[src/rtl/mips_pkg.sv]
// Shared MIPS datapath definitions.
// Holds the 2-bit immediate-extension mode encoding used by both the decoder
// (which drives in_mode) and the immediate-extension stage.
package mips_pkg;

  typedef enum logic [1:0] {
    EXT_SEXT  = 2'd0,  // sign extend
    EXT_ZEXT  = 2'd1,  // zero extend
    EXT_UPPER = 2'd2,  // immediate in the top bits, zeros below
    EXT_BOFF  = 2'd3   // sign extend then shift left 2 (branch offset)
  } ext_mode_e;

endpackage

[src/rtl/imm_extend_pipe_if.sv]
// Handshake bundle for imm_extend_pipe.
// Upstream side : in_valid, in_ready, in_imm, in_mode
// Downstream side: out_valid, out_ready, out_data, out_neg
// Modport slave is the stage itself; master is the driver/sink around it.
interface imm_extend_pipe_if #(
  parameter int SIZE_IN  = 16,
  parameter int SIZE_OUT = 32
);

  logic                in_valid;
  logic                in_ready;
  logic [SIZE_IN-1:0]  in_imm;
  logic [1:0]          in_mode;
  logic                out_valid;
  logic                out_ready;
  logic [SIZE_OUT-1:0] out_data;
  logic                out_neg;

  modport slave (
    input  in_valid, in_imm, in_mode, out_ready,
    output in_ready, out_valid, out_data, out_neg
  );

  modport master (
    output in_valid, in_imm, in_mode, out_ready,
    input  in_ready, out_valid, out_data, out_neg
  );

endinterface

[src/rtl/ext_unit.sv]
// Combinational immediate extender.
// Ports: imm (SIZE_IN raw immediate), mode (2-bit ext_mode_e encoding),
//        result (SIZE_OUT extended operand).
module ext_unit
  import mips_pkg::*;
#(
  parameter int SIZE_IN  = 16,
  parameter int SIZE_OUT = 32
) (
  input  logic [SIZE_IN-1:0]  imm,
  input  logic [1:0]          mode,
  output logic [SIZE_OUT-1:0] result
);

  localparam int PAD = SIZE_OUT - SIZE_IN;

  logic [SIZE_OUT-1:0] sext;

  assign sext = {{PAD{imm[SIZE_IN-1]}}, imm};

  always_comb begin
    result = '0;
    case (mode)
      EXT_SEXT:  result = sext;
      EXT_ZEXT:  result = {{PAD{1'b0}}, imm};
      EXT_UPPER: result = {imm, {PAD{1'b0}}};
      EXT_BOFF:  result = {sext[SIZE_OUT-3:0], 2'b00};
      default:   result = '0;
    endcase
  end

endmodule

[src/rtl/imm_extend_pipe.sv]
// Handshaked immediate-extension stage between decode and execute.
// Ports: clk, rst_n (async active-low), flush (sync, drops held entries),
//        bus (imm_extend_pipe_if.slave: in_valid/in_ready/in_imm/in_mode
//        upstream, out_valid/out_ready/out_data/out_neg downstream).
// The operand is extended on the input side; only extended results are held,
// in a main output register backed by one skid register.
module imm_extend_pipe
  import mips_pkg::*;
#(
  parameter int SIZE_IN  = 16,
  parameter int SIZE_OUT = 32
) (
  input  logic                clk,
  input  logic                rst_n,
  input  logic                flush,
  imm_extend_pipe_if.slave    bus
);

  if (SIZE_OUT < SIZE_IN + 2) begin : g_size_check
    $error("imm_extend_pipe: SIZE_OUT must be at least SIZE_IN + 2");
  end

  logic [SIZE_OUT-1:0] ext_result;
  logic                main_valid;
  logic [SIZE_OUT-1:0] main_data;
  logic                main_neg;
  logic                skid_valid;
  logic [SIZE_OUT-1:0] skid_data;
  logic                accept;
  logic                emit;

  ext_unit #(
    .SIZE_IN  (SIZE_IN),
    .SIZE_OUT (SIZE_OUT)
  ) u_ext (
    .imm    (bus.in_imm),
    .mode   (bus.in_mode),
    .result (ext_result)
  );

  // in_ready depends only on registered state, never on out_ready.
  assign bus.in_ready  = ~skid_valid;
  assign bus.out_valid = main_valid;
  assign bus.out_data  = main_data;
  assign bus.out_neg   = main_neg;

  assign accept = bus.in_valid & ~skid_valid;
  assign emit   = main_valid & bus.out_ready;

  always_ff @(posedge clk or negedge rst_n) begin
    if (!rst_n) begin
      main_valid <= 1'b0;
      main_data  <= '0;
      main_neg   <= 1'b0;
      skid_valid <= 1'b0;
      skid_data  <= '0;
    end else if (flush) begin
      main_valid <= 1'b0;
      skid_valid <= 1'b0;
    end else if (!main_valid || (emit && !skid_valid)) begin
      // Main is free this edge: it takes the new input or goes empty.
      main_valid <= accept;
      if (accept) begin
        main_data <= ext_result;
        main_neg  <= ext_result[SIZE_OUT-1];
      end
    end else if (emit) begin
      // Skid is full here, so in_ready was low and nothing is accepted.
      main_data  <= skid_data;
      main_neg   <= skid_data[SIZE_OUT-1];
      skid_valid <= 1'b0;
    end else if (accept) begin
      skid_data  <= ext_result;
      skid_valid <= 1'b1;
    end
  end

endmodule

[src/flat_wrapper.sv]
// flat-port wrapper written by rule: the top's interface ports become plain ports
module imm_extend_pipe_flat import mips_pkg::*;
#(
  parameter int SIZE_IN  = 16,
  parameter int SIZE_OUT = 32
)
  (clk, rst_n, flush, bus_in_valid, bus_in_imm, bus_in_mode, bus_out_ready, bus_in_ready, bus_out_valid, bus_out_data, bus_out_neg);
  imm_extend_pipe_if #(.SIZE_IN(SIZE_IN), .SIZE_OUT(SIZE_OUT)) bus_i ();
  input  logic clk;
  input  logic rst_n;
  input  logic flush;
  input wire logic [$bits(bus_i.in_valid)-1:0] bus_in_valid;
  input wire logic [$bits(bus_i.in_imm)-1:0] bus_in_imm;
  input wire logic [$bits(bus_i.in_mode)-1:0] bus_in_mode;
  input wire logic [$bits(bus_i.out_ready)-1:0] bus_out_ready;
  output wire logic [$bits(bus_i.in_ready)-1:0] bus_in_ready;
  output wire logic [$bits(bus_i.out_valid)-1:0] bus_out_valid;
  output wire logic [$bits(bus_i.out_data)-1:0] bus_out_data;
  output wire logic [$bits(bus_i.out_neg)-1:0] bus_out_neg;
  assign bus_i.in_valid = bus_in_valid;
  assign bus_i.in_imm = bus_in_imm;
  assign bus_i.in_mode = bus_in_mode;
  assign bus_i.out_ready = bus_out_ready;
  assign bus_in_ready = bus_i.in_ready;
  assign bus_out_valid = bus_i.out_valid;
  assign bus_out_data = bus_i.out_data;
  assign bus_out_neg = bus_i.out_neg;
  imm_extend_pipe #(.SIZE_IN(SIZE_IN), .SIZE_OUT(SIZE_OUT)) u_core (.clk(clk), .rst_n(rst_n), .flush(flush), .bus(bus_i));
endmodule
[config.mk]
export PLATFORM = asap7
export DESIGN_NAME = imm_extend_pipe_flat
export DESIGN_NICKNAME = d
export VERILOG_FILES = /design/src/rtl/mips_pkg.sv /design/src/rtl/imm_extend_pipe_if.sv /design/src/rtl/ext_unit.sv /design/src/rtl/imm_extend_pipe.sv /design/src/flat_wrapper.sv
export SDC_FILE = /design/constraint.sdc
export NUM_CORES = 1
export LEC_CHECK = 0
export ABC_AREA = 1
export BUFFER_PORTS_ARGS = -buffer_cell BUFx3_ASAP7_75t_R
export CORE_MARGIN = 1.2
export CORE_UTILIZATION = 38
export CORNER = TC
export CTS_BUF_LIST = BUFx8_ASAP7_75t_R BUFx16f_ASAP7_75t_R
export CTS_CLUSTER_SIZE = 14
export DETAILED_ROUTE_END_ITERATION = 8
export GPL_TIMING_DRIVEN = 1
export MAX_ROUTING_LAYER = M5
export PLACE_DENSITY = 0.6
export SLEW_MARGIN = 25
export SYNTH_ARGS = -nofsm -noshare
export SYNTH_HDL_FRONTEND = slang
export SYNTH_SLANG_ARGS = --single-unit
[constraint.sdc]
# times in ps, capacitances in fF
create_clock -name clk -period 320 [get_ports clk]
set_clock_uncertainty 15 [all_clocks]
set_input_delay 32 -clock clk [delete_from_list [all_inputs] [get_ports clk]]
set_output_delay 32 -clock clk [all_outputs]
set_load 5 [all_outputs]
# Word-level counts from Yosys, hierarchy flattened
# Cells that the tools add are included.
# totals
register_bits	67
inputBits	23
out_inout_bits	35
# op_classes
n_eq_ne	5
mux	13
bitwise_logic	6
n_reduce_logical	11
# ops
operator	count
case mux 32 bit (4 select lines)	1
two-way mux 32 bit	3
two-way mux 1 bit	9
equality test 2 bit (second input constant)	2
inverter 1 bit	4
AND reduction 4 bit	1
nonzero test 2 bit	2
AND reduction 3 bit	1
nonzero test 3 bit	1
bitwise AND 1 bit	2
equality test 2 x 1 -> 1 bit (second input constant)	1
zero test 1 bit	2
zero test 2 bit	1
inequality test 2 x 1 -> 1 bit (second input constant)	1
inequality test 2 bit (second input constant)	1
AND reduction 2 bit	1
logical AND 1 bit	1
logical OR 1 bit	1

# Depth between registers and ports, before layout
# Gate-level depths: netlist of run 1.
# logic_depth
ltp_word	6
depth_mapped	7
ltp_nobuf	5

# Modules after synthesis
# From an unflattened synthesis of run 1, not the netlist that was laid out.
# unflattened
cells_unflattened	478
area_unflattened_um2	63.000
# modules_own_cells
mod	instances	cells_each	area_per_inst_um2	seq_area_each_um2
imm_extend_pipe	1	399	55.287	25.019
ext_unit	1	79	7.713	0.000

# Worst setup path after synthesis of run 1
# OpenSTA, ideal clock, no wires.
# synth_path
path_type	flip-flop to flip-flop
startpoint	register u_core.skid_valid
endpoint	register u_core.main_data[10], in the netlist u_core.bus.out_data[10]
arrival_ps	242.7
required_time_ps	278.3
slack_ps	35.5
stages_incl_launch_ff	7
n_path_buf	2
synth_period_minus_slack_ps	284.5
cell_sequence	DFFASRHQNx1 -> AOI21x1 -> BUFx6f -> OAI21x1 -> BUFx6f -> OAI21x1 -> OAI21x1
# synth_between
elab_chain_cells	5
elab_cells_between_ends	9
classes_between	eq/ne: 1; mux: 1; bitwise: 2; reduce/logical: 5
# synth_lines
element	line_no	rtl
start, declared	imm_extend_pipe.sv:27	logic skid_valid;
start signal, assigned	imm_extend_pipe.sv:55	skid_valid <= 1'b0;
start signal, assigned	imm_extend_pipe.sv:59	skid_valid <= 1'b0;
start signal, assigned	imm_extend_pipe.sv:71	skid_valid <= 1'b0;
zero test 1 bit	imm_extend_pipe.sv:60	end else if (!main_valid || (emit && !skid_valid)) begin
logical AND 1 bit	imm_extend_pipe.sv:60	
logical OR 1 bit	imm_extend_pipe.sv:60	
inequality test 2 x 1 -> 1 bit (no source line) / nonzero test 2 bit (equally long branches)	n/a	
AND reduction 3 bit (no source line)	n/a	
end signal, assigned	imm_extend_pipe.sv:64	main_data <= ext_result;
end signal, assigned	imm_extend_pipe.sv:69	main_data <= skid_data;
end, declared	imm_extend_pipe.sv:25	logic [SIZE_OUT-1:0] main_data;
# Several ways; a longest one is shown, not always the timed one.
# A chain may end at the register's enable or synchronous reset.

# Final worst setup path of run 1
# layout_path
startpoint	register u_core.skid_valid
endpoint	register u_core.skid_data[14]
# layout_between
elab_chain_cells	5
elab_cells_between_ends	7
classes_between	bitwise: 3; reduce/logical: 4
# layout_lines
element	line_no	rtl
zero test 1 bit	imm_extend_pipe.sv:60	
logical AND 1 bit	imm_extend_pipe.sv:60	
logical OR 1 bit	imm_extend_pipe.sv:60	
inverter 1 bit (no source line)	n/a	
AND reduction 4 bit (no source line) *	n/a	
end signal, assigned	imm_extend_pipe.sv:73	skid_data <= ext_result;
end, declared	imm_extend_pipe.sv:28	logic [SIZE_OUT-1:0] skid_data;
# Every way passes the cells marked *; elsewhere a longest branch is shown, timed or not.

==> out/qor.txt, run 1 <==
CRITICAL PATH
----------------------------------------------------------------------------------------
Cell with the biggest individual delay on the critical path                 DFFASRHQNx1_ASAP7_75t_R
Crit-path leading delay family                                              simple AND/OR/NAND/NOR gates
Worst r2r dst                                                               u_core.skid_data[14]
Data arrival time of the critical path                                            302 ps
CP Cell Sequence                                                            AND2x2 -> NAND2x2 -> NOR2x2 -> BUFx6f -> NOR2x1 -> AO21x1
Crit path launch type                                                               flop
Setup crit end kind                                                                 flop
Worst reg2reg startpoint                                                    u_core.skid_valid
Worst EP required                                                                 340 ps
Critical path type                                                               reg2reg
Buf+Inv Stages, Crit Path                                                              1
R2r setup slk                                                                      38 ps
Delay of the slowest cell on the worst path                                        73 ps
Crit-path max FO                                                                      19
Count of cells along the worst register-to-register path                               6

SYNTH
----------------------------------------------------------------------------------------
Most frequent cell after synthesis                                          OAI21x1_ASAP7_75t_R
Post-Syn Area                                                                  58.8 um^2
Cells taking the most area after synthesis                                  DFFASRHQNx1_ASAP7_75t_R, OAI21x1_ASAP7_75t_R, NOR2x1_ASAP7_75t_R, AOI21x1_ASAP7_75t_R, AO21x1_ASAP7_75t_R
Async set-or-reset flop fraction in the synthesized netlist                         100%
Register area share after synthesis                                                42.6%
Most instantiated flip-flop cell in the synthesis netlist                   DFFASRHQNx1_ASAP7_75t_R
Total of flip-flops plus latches after synthesis                                      66
Area fraction of the dominant cell type after synthesis                            42.6%
Most frequent cells after synthesis                                         OAI21x1_ASAP7_75t_R, DFFASRHQNx1_ASAP7_75t_R, NOR2x1_ASAP7_75t_R
Synthesized area divided by synthesized cell count                            0.143 um^2
Gate Count Post-Synth                                                                412
Post-synth top area cell                                                    DFFASRHQNx1_ASAP7_75t_R
Synth warn                                                                             1
Count of unique library cells instantiated by Yosys                                   22

FLOORPLAN
----------------------------------------------------------------------------------------
Full die area                                                                   220 um^2
Number of cell rows                                                                   45
Die outline height                                                               14.8 um
Core region area                                                                150 um^2
Die Wd                                                                           14.8 um
Total I/O pin count                                                                   58
Initial Utilization                                                                39.1%

CLOCK NETWORK
----------------------------------------------------------------------------------------
Clock Latency Late Sink                                                            53 ps
Count of buffers added by post-CTS timing repair for setup                             0
Clock-pin slew on the worst setup and hold paths                                   15 ps
Clock buffer depth                                                                     2
CTS resizes                                                                            0
H-tree levels                                                                          3
Clock tree from TritonCTS                                                          built
Clk Tree Root Cell                                                          BUFx8_ASAP7_75t_R
Hold buffers post-CTS                                                                  4
Clock buffers created by TritonCTS                                                     9
Clock sink total                                                                      66

TIMING
----------------------------------------------------------------------------------------
Final setup vio count                                                                  0
Worst hold margin                                                               -1.88 ps
Tmin final                                                                        282 ps
Unrepaired setup endpoints after global routing                                       no
Slew HR                                                                            33.5%
Worst Max-Slew Pin Slew                                                           213 ps
Number of failing hold endpoints at the final stage                                    5
Count of final max-slew check failures                                                 0
Setup tns final                                                                     0 ps
Upper clock frequency limit                                                     3540 MHz
Portion of the clock cycle consumed by the worst path in the final layout          88.2%

CELLS AND AREA
----------------------------------------------------------------------------------------
Fraction of final layout cells with drive strength greater than 1                  19.1%
Antenna Diode Count                                                                    0
Area added between synthesis and finish                                            19.4%
Final Net Count                                                                      556
Post-layout util                                                                   46.7%

DRT
----------------------------------------------------------------------------------------
Length of the first detailed-routing pass in iterations                                3
M2 layer wirelength in the final routing                                          499 um
Drt first-iter violations                                                            102
Post-DR vias/cell                                                                   6.35
M3 Wirelength                                                                     543 um
Routed M4 length                                                                   86 um
Via count                                                                          3,988
Total wirelength of the detailed-routed design                                   1.17 mm
Count of antenna-violating nets left after detailed routing                            0
Drt drc                                                                                0
Routed length per placed instance                                                1.86 um

GLOBAL ROUTING
----------------------------------------------------------------------------------------
Wire length of the first global-routing pass                                     1.93 mm
Pin count of the biggest net entering global routing                                  67
All-Layer GR Usage                                                                 8.76%
Vias in the first global route                                                     3,787
Aggregate global routing overflow                                                      0

MIN PATH
----------------------------------------------------------------------------------------
Min-delay worst type                                                            in2async

PWR
----------------------------------------------------------------------------------------
Peak ir drop on the vdd network                                                  2790 uV
Power per unit of standard cell area                                        12,200 mW/mm^2
Leakage power of the design                                                      45.4 nW

STATUS
----------------------------------------------------------------------------------------
Failing checks                                                               hold timing
Status                                                                      finished, violations left

PLACEMENT
----------------------------------------------------------------------------------------
Buffers added on ports                                                                57
Post-detail-place hpwl                                                            864 um
Routability-driven placement congestion ratio                                      0.590

FLOW RUN
----------------------------------------------------------------------------------------
Maxcap violations                                                                      0

==> final cells by class <==
class | instances | area, um^2
inverters | 56 | 2.57
multi-input cells | 259 | 28.0
fillers | 823 | 80.1
tie cells | 66 | 2.89
well taps | 90 | 2.62
clock buffers | 11 | 1.92
clock inverters | 5 | 0.262
repair buffers | 75 | 6.85
flip-flops and latches | 66 | 25.0
==> metrics by stage <==
stage | total power [mW] | setup slack, ps | cell area (um^2) | std cells | hold WS [ps]
2_1_floorplan | 0.581 | 35.5 | 61.6 | 477 | -4.16
3_3_place_gp | 0.652 | 48.4 | 67.7 | 608 | 40.5
3_5_place_dp | 0.655 | 43.1 | 67.7 | 608 | 40.9
4_1_cts | 0.865 | 40.2 | 70.1 | 628 | 1.08
5_1_grt | 0.891 | 29.9 | 70.1 | 628 | 0.536
6_report | 0.858 | 37.7 | 70.1 | 628 | -1.88
==> routing by layer <==
metal  GRT usage (%)  part of all wire (%)
M7                 -                     0
M6                 -                     0
M5              2.47                   3.4
M4              2.00                   7.4
M3              12.1                    46
M2              16.5                    43
==> layout by cell type (no fill, tap or decap), drive strengths merged <==
master	synthesis	final
AND2	6	6
BUF	30	86
TIEHI	1	66
DFFASRHQN	66	66
NOR3	1	1
AND3	1	1
OAI21	88	88
NAND3	14	14
OAI22	11	11
NAND2	11	11
OR3	3	3
AO21	35	35
INV	56	61
AOI21	30	30
NOR2	59	59
==> how the worst max path moves through the flow <==
| stage | to | slack, ps | cells past startpoint | startpoint |
|---|---|---|---|---|
| finish | u_core.skid_data[14] | 38 | 6 | u_core.skid_valid |
| global route | u_core.skid_data[13] | 30 | 6 | u_core.skid_valid |
| CTS | u_core.skid_data[13] | 40 | 6 | u_core.skid_valid |
| floorplan | u_core.bus.out_data[10] | 36 | 6 | u_core.skid_valid |
| detailed placement | u_core.skid_data[14] | 43 | 6 | u_core.skid_valid |
| global placement | u_core.bus.out_data[17] | 48 | 6 | u_core.bus.out_valid |
==> power by group <==
part           internal, mW  switching [mW]  total, mW  leakage (nW)
logic                 0.123           0.192      0.315          31.4
clock network         0.120          0.0899      0.209          2.83
registers             0.296          0.0382      0.334          11.2
total                 0.538           0.320      0.858          45.4
==> state kept, by name, indices dropped and copies added (netlist names) <==
| signal | flops |
|---|---|
| u_core.skid_valid | 1 |
| u_core.bus.out_valid | 1 |
| u_core.bus.out_data | 32 |
| u_core.skid_data | 32 |
==> kinds of logic (layout without fill, tap and decap cells) <==
logic type | count (synthesis) | in the layout | share of synthesized area (%)
DFF | 66 | 66 | 42.6
buffers and inverters | 86 | 147 | 9.68
other | 1 | 66 | 0.0744
and+or+nand+nor | 95 | 95 | 16.3
AOI/OAI and AO/OA | 164 | 164 | 31.4
==> worst reg2reg max path: cells and delay by family, from the launching register on <==
kind	cells	stage delay (ps)
buffers and inverters	1	41
and+or+nand+nor	4	118
AOI/OAI and AO/OA	1	17
DFF	1	73
Power figures use the tool's default switching activity.
==> inputs of run 2 (changes only) <==
clock period = 284 ps   (was 320 ps; I/O delays follow)
==> run 2 against run 1 <==
Net effect:
- the run still ends with hold timing unresolved
- design area about the same
- die area unchanged
- critical path depth stayed put
- sequential power grew 13%
- critical path type unchanged
- largest power group unchanged
==> out/qor.txt, run 2 (same netlist as run 1, synthesis figures left out) <==
FLOORPLAN
----------------------------------------------------------------------------------------
Full die area                                                                   220 um^2   unchanged
Core region area                                                                150 um^2   unchanged
Die outline height                                                               14.8 um   unchanged
Die Wd                                                                           14.8 um   unchanged
Initial Utilization                                                                39.1%   unchanged
Total I/O pin count                                                                   58   unchanged
Number of cell rows                                                                   45   unchanged

CELLS AND AREA
----------------------------------------------------------------------------------------
Most common cell after layout, fill and taps aside                          OAI21x1_ASAP7_75t_R
Commonest non-fill, non-tap cells in the layout                             OAI21x1_ASAP7_75t_R, DFFASRHQNx1_ASAP7_75t_R, TIEHIx1_ASAP7_75t_R
Post-layout util                                                                   46.7%   about the same
Filler cell count in the final layout                                                773   -6.1%
Fraction of final layout cells with drive strength greater than 1                  19.2%   +0.071 points
Final std cell area, no fill                                                   70.2 um^2   about the same
Area added between synthesis and finish                                            19.5%   about the same
Final Net Count                                                                      555   -0.18%
Antenna Diode Count                                                                    0   unchanged

TIMING
----------------------------------------------------------------------------------------
Slew HR                                                                            27.6%   -5.9 points
Worst Max-Slew Pin Slew                                                           232 ps   +19.0 ps
Unrepaired setup endpoints after global routing                                       no
Worst hold margin                                                               -7.22 ps   -5.35 ps
Setup tns final                                                                     0 ps   unchanged
Number of failing hold endpoints at the final stage                                   20   +15
Final setup vio count                                                                  0   unchanged
Count of final max-slew check failures                                                 0   unchanged
Upper clock frequency limit                                                     3760 MHz   +6.2%
Tmin final                                                                        266 ps   -16.4 ps
Portion of the clock cycle consumed by the worst path in the final layout          93.6%   +5.4 points

DRT
----------------------------------------------------------------------------------------
Length of the first detailed-routing pass in iterations                                4   +1
Count of antenna-violating nets left after detailed routing                            0   unchanged
Routed length per placed instance                                                1.82 um   -2.1%
Total wirelength of the detailed-routed design                                   1.14 mm   -2.4%
Drt drc                                                                                0   unchanged
Drt first-iter violations                                                             85   -17%
Via count                                                                          3,951   -0.93%
Post-DR vias/cell                                                                   6.31   -0.61%

CRITICAL PATH
----------------------------------------------------------------------------------------
Worst EP required                                                                 302 ps   -38 ps
Crit path launch type                                                               flop
Count of cells along the worst register-to-register path                               6   unchanged
Critical path type                                                               reg2reg
Data arrival time of the critical path                                            284 ps   -18 ps
Crit-path max FO                                                                      32   +13
Setup crit end kind                                                                 flop

FLOW RUN
----------------------------------------------------------------------------------------
Maxcap violations                                                                      0   unchanged

STATUS
----------------------------------------------------------------------------------------
Failing checks                                                               hold timing
Status                                                                      finished, violations left

PLACEMENT
----------------------------------------------------------------------------------------
Routability-driven placement congestion ratio                                      0.587   -0.46%
Post-detail-place hpwl                                                            848 um   -1.8%
Buffers added on ports                                                                57   unchanged
Post-DP Area                                                                   67.6 um^2   about the same

CLOCK NETWORK
----------------------------------------------------------------------------------------
Clk Tree Root Cell                                                          BUFx8_ASAP7_75t_R
H-tree levels                                                                          3   unchanged
Clock buffer depth                                                                     2   unchanged
Clock sink total                                                                      66   unchanged
Count of buffers added by post-CTS timing repair for setup                             0   unchanged
Clock tree from TritonCTS                                                          built
Clock buffers created by TritonCTS                                                     9   unchanged
Clock Latency Late Sink                                                            53 ps   about the same
Clock-pin slew on the worst setup and hold paths                                   14 ps   about the same

GLOBAL ROUTING
----------------------------------------------------------------------------------------
Wire length of the first global-routing pass                                     1.88 mm   -2.9%
Pin count of the biggest net entering global routing                                  67   unchanged
Aggregate global routing overflow                                                      0   unchanged
Vias in the first global route                                                     3,653   -3.5%
All-Layer GR Usage                                                                 8.59%   -0.18 points

PWR
----------------------------------------------------------------------------------------
Leakage power of the design                                                      45.4 nW   about the same
Power per unit of standard cell area                                        13,900 mW/mm^2   +14%
Peak ir drop on the vdd network                                                  3060 uV   +9.3%

MIN PATH
----------------------------------------------------------------------------------------
Min-delay worst type                                                            in2async

## run 2: power breakdown
part	leakage, nW	switching [mW]	internal [mW]
combinational	31.2	0.215	0.139
clock	3.02	0.100	0.145
sequential	11.2	0.0434	0.333
total	45.4	0.359	0.617
## run 2: layout make-up
class                           instances  area, um^2  area share, %
Timing Repair Buffer                   74        6.82           9.72
Sequential cell                        66        25.0           35.6
Tap cell                               90        2.62           3.74
Tie cell                               66        2.89           4.11
Inverter                               56        2.57           3.66
Clock buffer                           12        2.10           2.99
Multi-Input combinational cell        259        28.0           39.9
Clock inverter                          3       0.175          0.249
## run 2: per-layer routing
layer  wire length (um)  GRT usage (%)
M6                    0              -
M2                  521           16.5
M5                   33           2.12
M3                  512           11.6
M4                   75           2.23
M7                    0              -
## run 2: through the flow
stage / cells / setup WS (ps) / power (mW) / hold slack (ps)
after detailed placement: 607 / 19.0 / 0.738 / 41.1
after floorplan: 477 / 6.68 / 0.654 / -7.76
after global placement: 607 / 23.0 / 0.734 / 40.4
after global routing: 626 / 7.28 / 1.01 / 3.58
final: 626 / 18.1 / 0.976 / -7.22
after CTS: 626 / 19.1 / 0.984 / 1.16
## run 2: worst paths after layout
kind	start	end	slack, ps
setup / recovery	u_core.bus.out_valid	u_core.bus.out_data[20]	18
hold / removal	rst_n	u_core.bus.out_data[30]	-7
setup reg to reg	u_core.bus.out_valid	u_core.bus.out_data[20]	18
hold reg to reg	u_core.skid_data[1]	u_core.skid_data[1]	41
max in group asynchronous	rst_n	u_core.skid_data[31]	204
min in group clk	bus_in_imm[14]	u_core.skid_data[14]	7
## run 2: timing repair
item / 4_1_cts / 5_1_grt
endpoints found under the hold margin: 3 / 0
hold buffers: 4 / 0
gates resized for setup: 0 / 0
## run 2: critical path: stages, from the launching register on
cell and delay [ps]:
DFFASRHQNx1_ASAP7_75t_R 75, AOI21x1_ASAP7_75t_R 36, INVx2_ASAP7_75t_R 17, BUFx10_ASAP7_75t_R 33, NOR2x1_ASAP7_75t_R 22, AOI21x1_ASAP7_75t_R 14, OAI21x1_ASAP7_75t_R 15
